==> config.mk <==
export PLATFORM = asap7
export DESIGN_NAME = base64_to_ascii
export DESIGN_NICKNAME = d
export VERILOG_FILES = /design/src/rtl/base64_to_ascii.sv
export SDC_FILE = /design/constraint.sdc
export NUM_CORES = 1
export LEC_CHECK = 0
export ABC_CLOCK_PERIOD_IN_PS = 290
export BUFFER_PORTS_ARGS = -buffer_cell BUFx2_ASAP7_75t_R
export CAP_MARGIN = 20
export CORE_ASPECT_RATIO = 0.7
export CORE_MARGIN = 1
export CORE_UTILIZATION = 58
export CORNER = TC
export CTS_CLUSTER_SIZE = 28
export DETAILED_ROUTE_END_ITERATION = 7
export PLACE_DENSITY = 0.78
export SYNTH_ARGS = -nofsm -noshare
export SYNTH_HDL_FRONTEND = slang
export SYNTH_SLANG_ARGS = --single-unit
export TNS_END_PERCENT = 30
==> constraint.sdc <==
# times in ps, capacitances in fF
create_clock -name clk -period 290 [get_ports clk]
set_input_delay 58 -clock clk [delete_from_list [all_inputs] [get_ports clk]]
set_output_delay 58 -clock clk [all_outputs]
set_load 5 [all_outputs]
==> src/rtl/base64_to_ascii.sv <==
// -----------------------------------------------------------------------------
// base64_to_ascii
//   Repacks a stream of 6-bit base64 symbol indices into 7-bit ASCII
//   characters, MSB first. Pending bits sit right-aligned in a 12-bit
//   accumulator. The oldest pending bit is the most significant valid bit.
//
//   On the last symbol of a message the block flushes: it emits the final
//   whole character flagged with out_last and throws away the residual pad
//   bits. A message too short to form any character ends with a one-cycle
//   drop_err pulse instead.
//
// Ports
//   clk        in   1  rising-edge clock
//   rst        in   1  synchronous active-high reset
//   in_sym     in   6  base64 index, MSB-first bits
//   in_valid   in   1  in_sym / in_last valid
//   in_last    in   1  final symbol of the message (qualified by in_valid)
//   in_ready   out  1  symbol accepted this cycle when in_valid is high
//   out_ascii  out  7  decoded character
//   out_valid  out  1  out_ascii / out_last valid
//   out_last   out  1  final character of the message
//   out_ready  in   1  downstream takes the character this cycle
//   drop_err   out  1  one-cycle pulse: message ended without a character
// -----------------------------------------------------------------------------
module base64_to_ascii (
  input  logic       clk,
  input  logic       rst,
  input  logic [5:0] in_sym,
  input  logic       in_valid,
  input  logic       in_last,
  output logic       in_ready,
  output logic [6:0] out_ascii,
  output logic       out_valid,
  output logic       out_last,
  input  logic       out_ready,
  output logic       drop_err
);

  logic [11:0] r_acc;
  logic [3:0]  r_cnt;
  logic        r_flush;
  logic [6:0]  r_out_ascii;
  logic        r_out_valid;
  logic        r_out_last;
  logic        r_drop_err;

  logic        w_accept;
  logic        w_extract;
  logic [6:0]  w_char;

  // in_ready depends on registered state only.
  assign in_ready  = (r_cnt <= 4'd6) && !r_flush;
  assign w_accept  = in_valid && in_ready;
  // Accept needs cnt <= 6 and extract needs cnt >= 7, so they never coincide.
  assign w_extract = (r_cnt >= 4'd7) && (!r_out_valid || out_ready);

  // Select the 7 oldest pending bits; the value is only used when cnt >= 7.
  always_comb begin
    w_char = 7'(r_acc >> (r_cnt - 4'd7));
  end

  // Accumulator, pending-bit count, flush flag and drop pulse.
  always_ff @(posedge clk) begin
    if (rst) begin
      r_acc      <= 12'd0;
      r_cnt      <= 4'd0;
      r_flush    <= 1'b0;
      r_drop_err <= 1'b0;
    end else begin
      r_drop_err <= 1'b0;
      if (w_accept) begin
        // With cnt <= 6, cnt+6 < 7 only when nothing is pending.
        if (in_last && (r_cnt == 4'd0)) begin
          r_acc      <= 12'd0;
          r_cnt      <= 4'd0;
          r_flush    <= 1'b0;
          r_drop_err <= 1'b1;
        end else begin
          r_acc   <= {r_acc[5:0], in_sym};
          r_cnt   <= r_cnt + 4'd6;
          r_flush <= in_last;
        end
      end else if (w_extract) begin
        // While flushing cnt <= 12, so one extract always leaves < 7 bits.
        if (r_flush) begin
          r_cnt   <= 4'd0;
          r_flush <= 1'b0;
        end else begin
          r_cnt <= r_cnt - 4'd7;
        end
      end else begin
        r_cnt <= r_cnt;
      end
    end
  end

  // Output character register with valid/ready handshake.
  always_ff @(posedge clk) begin
    if (rst) begin
      r_out_ascii <= 7'd0;
      r_out_valid <= 1'b0;
      r_out_last  <= 1'b0;
    end else if (w_extract) begin
      r_out_ascii <= w_char;
      r_out_valid <= 1'b1;
      r_out_last  <= r_flush;
    end else if (out_ready) begin
      r_out_valid <= 1'b0;
    end else begin
      r_out_valid <= r_out_valid;
    end
  end

  assign out_ascii = r_out_ascii;
  assign out_valid = r_out_valid;
  assign out_last  = r_out_last;
  assign drop_err  = r_drop_err;

endmodule

==> key figures, run 1 <==
Floorplan
  • Total Die Area: 72.90 µm²
  • Initial core utilization: 0.6213
  • Die H: 7.450 µm
  • Num ports: 22
  • Die X: 9.785 µm
  • Row count: 19
  • Core area: 39.61 µm²

Power and ir drop
  • Leakage: 26.01 nW
  • Cell Pwr Density: 24470 nW/µm²
  • Worst vdd ir: 7841 µV

Synthesis
  • Post-synthesis adder-cell area fraction: 0
  • Synth Area per Inst: 0.1256 µm²
  • Ys async rst share: 0
  • Simple-Gate Fraction of Synth Area: 0.2506
  • Post-synthesis compound-gate area fraction: 0.3104
  • Sequential element share of the synthesized area: 0.3199
  • Post-synthesis cell count: 196
  • Syn_nets: 207
  • Synth top cells by count: DFFHQNx1, OA211x2, AND2x2, INVx1, OR3x1
  • Yosys warning count: 1
  • FF+latch count, synth: 27
  • Largest family of logic cells by synthesized area: compound AO/OA/AOI/OAI gates
  • Yosys top cell area share: 0.3199
  • Dominant cell type by area after synthesis: DFFHQNx1
  • XOR/XNOR share of the synthesized area: 0.03318
  • Synth unique cells: 31
  • Main synth FF type: DFFHQNx1
  • Cell area after synthesis: 24.61 µm²
  • Synth top area cells: DFFHQNx1, OA211x2, AND2x2, OAI22x1, OR3x1
  • Most common cell in the netlist: DFFHQNx1

Place
  • Count of input and output buffers: 21
  • DPL Wire Length: 338.6 µm
  • Placed cell count: 248
  • RD Place Congestion: 0.5507

Global routing
  • Via count of the first global-routing pass: 1655
  • First-pass GRT wire length: 756 µm
  • Overall routing resource usage: 0.07882
  • Largest net degree at the start of global routing: 23
  • Total global routing overflow: 0

Timing
  • Worst Skew: 5.260 ps
  • Worst Max-Slew Pin Slew: 114.2 ps
  • RSZ-0062 raised after global routing: true
  • Final setup viols: 0
  • Final count of pins violating max slew: 0
  • Final Cycle Share: 0.9809
  • Rel. slew slack: 0.6433
  • Fmax: 3515 MHz
  • Min Tclk post-route: 284.5 ps
  • Endpoints failing hold: 0

Routing
  • Iter 0 DRT Violations: 74
  • Via count: 1839
  • Average wire per standard cell: 1.770 µm
  • Via density: 7.046
  • DRC viols: 0
  • Post-Route WL: 462 µm
  • Pre-antenna DRT Iters: 4
  • Post-route antenna net violation count: 0

Final layout
  • Share of cells above drive strength 1: 0.5157
  • Final nets: 235
  • Fin cells: 261
  • Area Overhead vs Synth: 13.63%
  • Diodes inserted: 0
  • Final core utilization: 0.7059

Job
  • Max-cap viol count: 0

Critical path
  • Slowest stage cell, crit path: DFFHQNx2
  • Crit path max-delay family: simple AND/OR/NAND/NOR gates
  • CP Max Fanout: 15
  • R2R Setup Slk: 6 ps
  • Crit start category: flop
  • Crit path required time: 327 ps
  • Critical Path Sink Type: flop
  • Crit path buf inv count: 1
  • Delay of the slowest critical-path stage: 83 ps
  • CP Data Arrival Time: 322 ps
  • Crit path kind: flop to flop
  • Crit path cell chain: BUFx3 > NOR2x1 > XNOR2x2 > AND2x2 > OR4x1 > AOI21x1

Clock network
  • Worst-Skew Late Latency: 52 ps
  • Hold_buf cts: 0
  • Root buf cell: BUFx2
  • Clk sinks: 27
  • Clock transition at the registers of the reported paths: 43 ps
  • CTS tree: built
  • Max H-tree Level: 1
  • Clock buffer depth: 2
  • Num CTS Buffers: 3

Hold path
  • Hold Crit Class: primary input to flop

Outcome
  • Status: finished, final reports clean
## routing by layer
layer	share of wire	up-vias	wire, µm	global-route usage
M5	0.017	0	8	0.01331
M1	-	739	-	-
M3	0.47	122	216	0.1509
M2	0.40	963	183	0.1920
M4	0.12	15	54	0.02685
M6	0	0	0	0
M7	0	-	0	0
## path summary, 6_finish.rpt
check,from,to,cells after the start
max,r_cnt[0],out_ascii[6],6
max reg2reg,r_cnt[0],out_ascii[6],6
min,in_last,drop_err,2
min reg2reg,out_ascii[5],out_ascii[5],1
## power by group
part	switching, mW	total, mW	internal, mW
Sequential	0.0312	0.198	0.167
Combinational	0.221	0.439	0.218
Clock	0.0327	0.0468	0.0142
## registers in the layout, indices dropped and copies added (netlist names)
register and cells:
r_acc 12, out_ascii 7, r_cnt 4, drop_err 1, out_last 1, out_valid 1, r_flush 1
## layout by cell type, fill, tap and decap left out, types with 2 or more instances in the layout
cell type  Yosys  layout
AND2x2        22      21
AO21x1         5       5
AO221x1        3       3
AO32x1         2       2
AOI21x1        2       2
BUFx2          7      24
BUFx3          5      14
DFFHQNx1      27      25
DFFHQNx2       0       2
INVx1         22      22
NAND2x1        6       6
NOR2x1         6       6
NOR2x2         2       2
OA211x2       23      23
OA21x2         5       5
OA31x2         2       2
OAI22x1       13      13
OR2x2         12      12
OR3x1         17      17
XNOR2x2        2       2
XOR2x2         2       2
## stage by stage
step	worst slack [ps]	cell area (µm²)	hold slack [ps]	power, mW	setup TNS (ps)
floorplan	23.33	24.61	50.16	0.5634	0
global placement	2.911	26.74	51.42	0.6038	0
detailed placement	-6.188	26.74	51.89	0.6078	-6.188
CTS	-4.217	27.34	17.24	0.6613	-4.217
global route	-0.3613	27.96	15.38	0.7068	-0.3613
finish	5.530	27.96	18.60	0.6844	0
## worst reg2reg max path, delay by kind of cell (launching register included)
kind,cells,stage delay [ps]
xor+xnor,1,47
simple gates,3,89
flops,1,83
buf+inv,1,39
compound gates,1,13
## cell type report
| cell class | instances | area [µm²] |
|---|---|---|
| clock buffer | 4 | 0.2916 |
| fill | 218 | 11.65 |
| inverter | 23 | 1.035 |
| multi-input combinational | 133 | 14.68 |
| sequential | 27 | 7.902 |
| tap | 38 | 1.108 |
| timing repair buffer | 36 | 2.945 |
## logic make-up (layout without fill, tap and decap cells)
group	count (synthesis)	after routing
AO/OA/AOI/OAI	60	60
AND/OR/NAND/NOR	68	68
flip-flops	27	27
buffers and inverters	36	63
XOR/XNOR	5	5
## repair_timing
item	4_1_cts	5_1_grt
endpoints found under the setup margin	2	5
pin swaps	0	1
resized for setup	3	3
setup buffers	3	6
gates cloned	0	0
Power figures use the tool's default switching activity.
==> inputs of run 2 (changes only) <==
--- a/config.mk
+++ b/config.mk
@@ -5,7 +5,7 @@
 export SDC_FILE = /design/constraint.sdc
 export NUM_CORES = 1
 export LEC_CHECK = 0
-export ABC_CLOCK_PERIOD_IN_PS = 290
+export ABC_CLOCK_PERIOD_IN_PS = 320
 export BUFFER_PORTS_ARGS = -buffer_cell BUFx2_ASAP7_75t_R
 export CAP_MARGIN = 20
 export CORE_ASPECT_RATIO = 0.7
==> constraint.sdc (replaced) <==
# times in ps, capacitances in fF
create_clock -name clk -period 320 [get_ports clk]
set_input_delay 64 -clock clk [delete_from_list [all_inputs] [get_ports clk]]
set_output_delay 64 -clock clk [all_outputs]
set_load 5 [all_outputs]
==> run 2 against run 1 <==
  * Largest cell class unchanged
  * Critical path depth shrank 3
  * Combinational power decreased by 20%
  * Non-clock buffer count is 12 lower
  * Clock power is 7.1% lower
  * Via count down 2.1%
  * Critical path type is now flop to primary output
  * Sequential share of layout area is 1.2 points higher
  * Cell count decreased by 4.6%
  * Count of clock-buffer cells in the layout stayed put
  * Setup slack better by 1.9 ps
  * Largest power group unchanged
  * First-iteration DRC count shrank 27%
==> key figures, run 2 (synthesis gave the netlist of run 1 again) <==
Outcome
  • Status: finished, final reports clean

Floorplan
  • Initial core utilization: 0.6213 (unchanged)
  • Row count: 19 (unchanged)
  • Num ports: 22 (unchanged)
  • Core area: 39.61 µm² (unchanged)
  • Die X: 9.785 µm (unchanged)
  • Die H: 7.450 µm (unchanged)
  • Total Die Area: 72.90 µm² (unchanged)

Final layout
  • Multi-input gate area: 14.62 µm² (-0.40%)
  • Commonest cells after routing, fill and taps aside: DFFHQNx1, BUFx2, OA211x2
  • Diodes inserted: 0 (unchanged)
  • Sequential cell area: 7.873 µm² (-0.37%)
  • Final Cell Area: 26.71 µm² (-4.5%)
  • Fin cells: 249 (-4.6%)
  • Area Overhead vs Synth: 8.531%
  • Final nets: 223 (-5.1%)
  • Register with the most flip-flops: r_acc
  • Filler Cells Inserted: 232 (+6.4%)
  • Final core utilization: 0.6743 (-0.03165)
  • Max reg flops: 12 (unchanged)
  • Share of cells above drive strength 1: 0.4787 (-0.03702)
  • Most common cell after layout, fill and taps aside: DFFHQNx1

Timing
  • Final TNS setup: 0 ps (unchanged)
  • Worst Max-Slew Pin Slew: 117.2 ps (+2.998 ps)
  • Final Cycle Share: 0.9769
  • Final count of pins violating max slew: 0 (unchanged)
  • Worst Skew: 5.206 ps (-0.05374 ps)
  • RSZ-0062 raised after global routing: false
  • WHS: 22.75 ps (+4.150 ps)
  • Min Tclk post-route: 312.6 ps
  • Worst setup margin: 7.399 ps (+1.869 ps)
  • Fmax: 3199 MHz
  • Rel. slew slack: 0.6339 (-0.009370)
  • Endpoints failing hold: 0 (unchanged)
  • Final setup viols: 0 (unchanged)

Routing
  • Pre-antenna DRT Iters: 3 (-1)
  • Via density: 7.229 (+2.6%)
  • Routed wl M3: 199 µm (-7.9%)
  • M4 Routed Length: 50 µm (-7.4%)
  • Highest Signal Layer: M5
  • Post-route antenna net violation count: 0 (unchanged)
  • Post-Route WL: 446 µm (-3.5%)
  • DRC viols: 0 (unchanged)
  • Average wire per standard cell: 1.791 µm (+1.2%)
  • Iter 0 DRT Violations: 54 (-27%)
  • Wire length on M2: 187 µm (+2.2%)
  • Via count: 1800 (-2.1%)

Place
  • RD Place Congestion: 0.5534 (+0.49%)
  • Placed cell count: 245 (-1.2%)
  • Count of input and output buffers: 21 (unchanged)
  • DPL Wire Length: 337.7 µm (-0.27%)
  • Post-Place Setup Slack: 23.72 ps (+29.91 ps)
  • Area after DPL: 26.42 µm² (-1.2%)

Clock network
  • # resized after CTS: 0 (-3)
  • Num CTS Buffers: 3 (unchanged)
  • Clock transition at the registers of the reported paths: 47 ps (+4 ps)
  • Root buf cell: BUFx2
  • Clock buffer depth: 2 (unchanged)
  • CTS tree: built
  • Worst-Skew Late Latency: 53 ps (about the same)
  • Max H-tree Level: 1 (unchanged)
  • Clk sinks: 27 (unchanged)
  • Hold_buf cts: 0 (unchanged)
  • Postcts setup bufs: 0 (-3)

Critical path
  • Crit path kind: flop to primary output
  • Stages on worst setup path: 3 (-3)
  • FF-to-FF path depth: 5 (-1)
  • Crit path required time: 256 ps (-71 ps)
  • Slowest stage cell, crit path: DFFHQNx1
  • Crit path buf inv count: 1 (unchanged)
  • Delay of the slowest critical-path stage: 90 ps (+6 ps)
  • CP Data Arrival Time: 249 ps (-73 ps)
  • CP Max Fanout: 7 (-8)
  • Crit path cell chain: OA31x2 > AND2x2 > BUFx2
  • Critical Path Sink Type: primary output
  • Crit start category: flop
  • Crit path max-delay family: flip-flops

Power and ir drop
  • Cell Pwr Density: 21720 nW/µm² (-11%)
  • Worst vdd ir: 7220 µV (-7.9%)
  • Leakage: 23.66 nW (-9.0%)
  • Total power: 0.5803 mW (-15%)

Global routing
  • First-pass GRT wire length: 742 µm (-1.9%)
  • Overall routing resource usage: 0.07627 (-0.002550)
  • Largest net degree at the start of global routing: 23 (unchanged)
  • Via count of the first global-routing pass: 1640 (-0.91%)
  • Total global routing overflow: 0 (unchanged)

Hold path
  • Hold Crit Class: primary input to flop
  • Hold-critical path depth: 2 (unchanged)

Job
  • Max-cap viol count: 0 (unchanged)
## run 2: changes by cell type in the layout (fill, tap and decap cells not counted)
| cell | change |
|---|---|
| AND2x2 | +1 |
| AND2x4 | -1 |
| BUFx2 | +1 |
| BUFx3 | -11 |
| BUFx4f | -1 |
| BUFx6f | -1 |
| DFFHQNx1 | +2 |
| DFFHQNx2 | -2 |
| INVx2 | +1 |
| INVx3 | -1 |
## run 2: power breakdown
part / switching (mW) / leakage, nW / internal, mW / total, mW
registers: 0.0343 / 5.99 / 0.151 / 0.185
clock network: 0.0307 / 0.273 / 0.0128 / 0.0435
logic: 0.185 / 17.4 / 0.167 / 0.352
## run 2: worst register-to-register path: stages, from the launching register on
cell and delay, ps:
DFFHQNx1 84, INVx2 50, NOR2x1 34, AO21x2 55, OA211x2 56, AOI211x1 15
## run 2: final timing paths
check | start | slack [ps] | endpoint
worst max-delay path | r_cnt[2] | 7 | in_ready
worst min-delay path | in_last | 23 | drop_err
worst max register to register | r_cnt[0] | 11 | r_cnt[1]
worst min register to register | out_ascii[4] | 50 | out_ascii[4]
## run 2: layer usage
| metal | vias up | GRT usage |
|---|---|---|
| M1 | 715 | - |
| M2 | 954 | 0.1872 |
| M3 | 120 | 0.1453 |
| M4 | 11 | 0.02356 |
| M5 | 0 | 0.01447 |
| M6 | 0 | 0 |
| M7 | - | 0 |
## run 2: cell type report
| cell class | instances | share of cell area |
|---|---|---|
| sequential | 27 | 0.2948 |
| timing repair buffer | 24 | 0.06714 |
| multi-input combinational | 133 | 0.5475 |
| clock buffer | 4 | 0.01092 |
| inverter | 23 | 0.03821 |
| tap | 38 | 0.04148 |
==> inputs of run 3 (changes only) <==
--- a/config.mk
+++ b/config.mk
@@ -5,16 +5,17 @@
 export SDC_FILE = /design/constraint.sdc
 export NUM_CORES = 1
 export LEC_CHECK = 0
-export ABC_CLOCK_PERIOD_IN_PS = 320
+export ABC_CLOCK_PERIOD_IN_PS = 370
 export BUFFER_PORTS_ARGS = -buffer_cell BUFx2_ASAP7_75t_R
 export CAP_MARGIN = 20
 export CORE_ASPECT_RATIO = 0.7
 export CORE_MARGIN = 1
-export CORE_UTILIZATION = 58
+export CORE_UTILIZATION = 55
 export CORNER = TC
 export CTS_CLUSTER_SIZE = 28
 export DETAILED_ROUTE_END_ITERATION = 7
-export PLACE_DENSITY = 0.78
+export GPL_TIMING_DRIVEN = 0
+export PLACE_DENSITY = 0.74
 export SYNTH_ARGS = -nofsm -noshare
 export SYNTH_HDL_FRONTEND = slang
 export SYNTH_SLANG_ARGS = --single-unit
==> constraint.sdc (replaced) <==
# times in ps, capacitances in fF
create_clock -name clk -period 370 [get_ports clk]
set_input_delay 74 -clock clk [delete_from_list [all_inputs] [get_ports clk]]
set_output_delay 74 -clock clk [all_outputs]
set_load 5 [all_outputs]
==> run 3 against run 2 <==
  * Global-route usage rose by 0.19 points
  * Sequential power fell by 18%
  * Hold slack improved by 9.8 ps
  * Via count rose by 3.5%
  * Cell count rose by 4.4%
  * Sequential cell count did not move
  * Non-clock buffer count rose by 9
  * Utilization fell by 3.2 points
  * Combinational power fell by 5.7%
  * Largest cell class unchanged
  * Highest routed layer unchanged
==> key figures, run 3 (synthesis gave the netlist of run 1 again) <==
Routing
  • Via density: 7.165 (-0.88%)
  • DRC viols: 0 (unchanged)
  • Wire length on M2: 186 µm (-0.53%)
  • Routed wl M3: 222 µm (+12%)
  • Average wire per standard cell: 1.812 µm (+1.1%)
  • Post-route antenna net violation count: 0 (unchanged)
  • M4 Routed Length: 52 µm (+4.0%)
  • Pre-antenna DRT Iters: 3 (unchanged)
  • Post-Route WL: 471 µm (+5.6%)
  • Iter 0 DRT Violations: 33 (-39%)
  • Via count: 1863 (+3.5%)

Power and ir drop
  • Cell Pwr Density: 18900 nW/µm² (-13%)
  • Leakage: 24.87 nW (+5.1%)
  • Total power: 0.5201 mW (-10%)
  • Worst vdd ir: 5795 µV (-20%)

Clock network
  • Num CTS Buffers: 3 (unchanged)
  • CTS tree: built
  • Clk sinks: 27 (unchanged)
  • Clock buffer depth: 2 (unchanged)
  • Max H-tree Level: 1 (unchanged)
  • # resized after CTS: 0 (unchanged)
  • Worst-Skew Late Latency: 52 ps (about the same)
  • Root buf cell: BUFx2
  • Clock transition at the registers of the reported paths: 46 ps (about the same)
  • Hold_buf cts: 0 (unchanged)
  • Postcts setup bufs: 0 (unchanged)

Final layout
  • Diodes inserted: 0 (unchanged)
  • Most common cell after layout, fill and taps aside: BUFx2
  • Register with the most flip-flops: r_acc
  • Commonest cells after routing, fill and taps aside: BUFx2, DFFHQNx1, OA211x2
  • Max reg flops: 12 (unchanged)
  • Area Overhead vs Synth: 11.85%
  • Share of cells above drive strength 1: 0.5000 (+0.02133)
  • Final nets: 232 (+4.0%)

Critical path
  • Worst setup path endpoint: in_ready
  • CP Data Arrival Time: 242 ps (-7 ps)
  • Critical Path Sink Type: primary output
  • Crit start category: flop
  • FF-to-FF path depth: 6 (+1)
  • Crit path cell chain: OA31x2 > AND2x2 > BUFx2
  • Crit path kind: flop to primary output
  • CP Max Fanout: 7 (unchanged)
  • Crit path required time: 296 ps (+40 ps)
  • Slowest stage cell, crit path: DFFHQNx1
  • R2R Setup Slk: 81 ps (+70 ps)
  • Crit path launch: r_cnt[3]
  • Delay of the slowest critical-path stage: 81 ps (-8 ps)
  • Critical register-to-register path startpoint: r_cnt[0]
  • Reg2Reg Capture Point: out_ascii[1]

Timing
  • Final count of pins violating max slew: 0 (unchanged)
  • Final TNS setup: 0 ps (unchanged)
  • Worst Max-Slew Pin Slew: 78.30 ps (-38.85 ps)
  • Worst Skew: 5.554 ps (+0.3481 ps)
  • Rel. slew slack: 0.7553 (+0.1214)
  • Min Tclk post-route: 315.7 ps
  • RSZ-0062 raised after global routing: false
  • Fmax: 3168 MHz
  • Final Cycle Share: 0.8531
  • Endpoints failing hold: 0 (unchanged)
  • Final setup viols: 0 (unchanged)

Global routing
  • Gr busiest metal: M2
  • Overall routing resource usage: 0.07816 (+0.001882)
  • Largest net degree at the start of global routing: 15 (-35%)
  • GR M3 Demand/Resource: 0.1529 (+0.007583)
  • Grt M4 use: 0.02642 (+0.002853)
  • Via count of the first global-routing pass: 1691 (+3.1%)
  • First-pass GRT wire length: 772 µm (+4.0%)
  • Total global routing overflow: 0 (unchanged)
  • GR Layer Usage M2: 0.1870 (about the same)

Hold path
  • Hold Crit Class: primary input to flop

Floorplan
  • Die X: 9.995 µm (+2.1%)
  • Total Die Area: 75.93 µm² (+4.2%)
  • Die H: 7.597 µm (+2.0%)
  • Core area: 42.87 µm² (+8.2%)
  • Num ports: 22 (unchanged)
  • Initial core utilization: 0.5742 (-0.04712)
  • Row count: 20 (+1)

Place
  • RD Place Congestion: 0.5426 (-2.0%)
  • Count of input and output buffers: 20 (-4.8%)
  • DPL Wire Length: 354.9 µm (+5.1%)

Job
  • Max-cap viol count: 0 (unchanged)

Outcome
  • Status: finished, final reports clean
## run 3: layout make-up
type / instances / area, µm²
Sequential cell: 27 / 7.873
Fill cell: 237 / 15.34
Tap cell: 40 / 1.166
Multi-Input combinational cell: 133 / 14.62
Clock buffer: 4 / 0.2916
Buffer: 13 / 1.094
Inverter: 23 / 1.021
Timing Repair Buffer: 20 / 1.458
## run 3: layer usage
metal  vias up  part of all wire
M3         122              0.47
M1         734                 -
M7           -                 0
M4          14              0.11
M6           0                 0
M5           0             0.019
M2         993              0.39
## run 3: power by group
| group | switching [mW] | internal, mW | total, mW |
|---|---|---|---|
| Clock | 0.0259 | 0.0111 | 0.0370 |
| Combinational | 0.174 | 0.158 | 0.332 |
| Sequential | 0.0214 | 0.130 | 0.152 |
| Total | 0.221 | 0.299 | 0.520 |
## run 3: worst min path at each step
| stage | to | slack [ps] | cells after the start | start |
|---|---|---|---|---|
| after CTS | drop_err | 33 | 2 | in_last |
| after detailed placement | out_ascii[4] | 52 | 1 | out_ascii[4] |
| after floorplan | out_ascii[4] | 50 | 1 | out_ascii[4] |
| after global placement | out_ascii[4] | 52 | 1 | out_ascii[4] |
| after global routing | drop_err | 30 | 2 | in_last |
| final | drop_err | 33 | 2 | in_last |
## run 3: worst max-delay path, delay by kind of cell (launching register included)
family | cells | cell delay (ps)
compound gates | 1 | 54
buf+inv | 1 | 26
flops | 1 | 81
simple gates | 1 | 26
## run 3: per-stage QoR
step | utilization | setup WS, ps | instances | instance area [µm²] | hold WS, ps
finish | 0.6422 | 54.35 | 260 | 27.53 | 32.59
global route | 0.6422 | 47.40 | 260 | 27.53 | 29.75
CTS | 0.6422 | 55.18 | 260 | 27.53 | 32.51
detailed placement | 0.6354 | 85.49 | 256 | 27.24 | 52.46
global placement | 0.6354 | 87.02 | 256 | 27.24 | 51.52
floorplan | - | 103.3 | 196 | 24.61 | 50.16
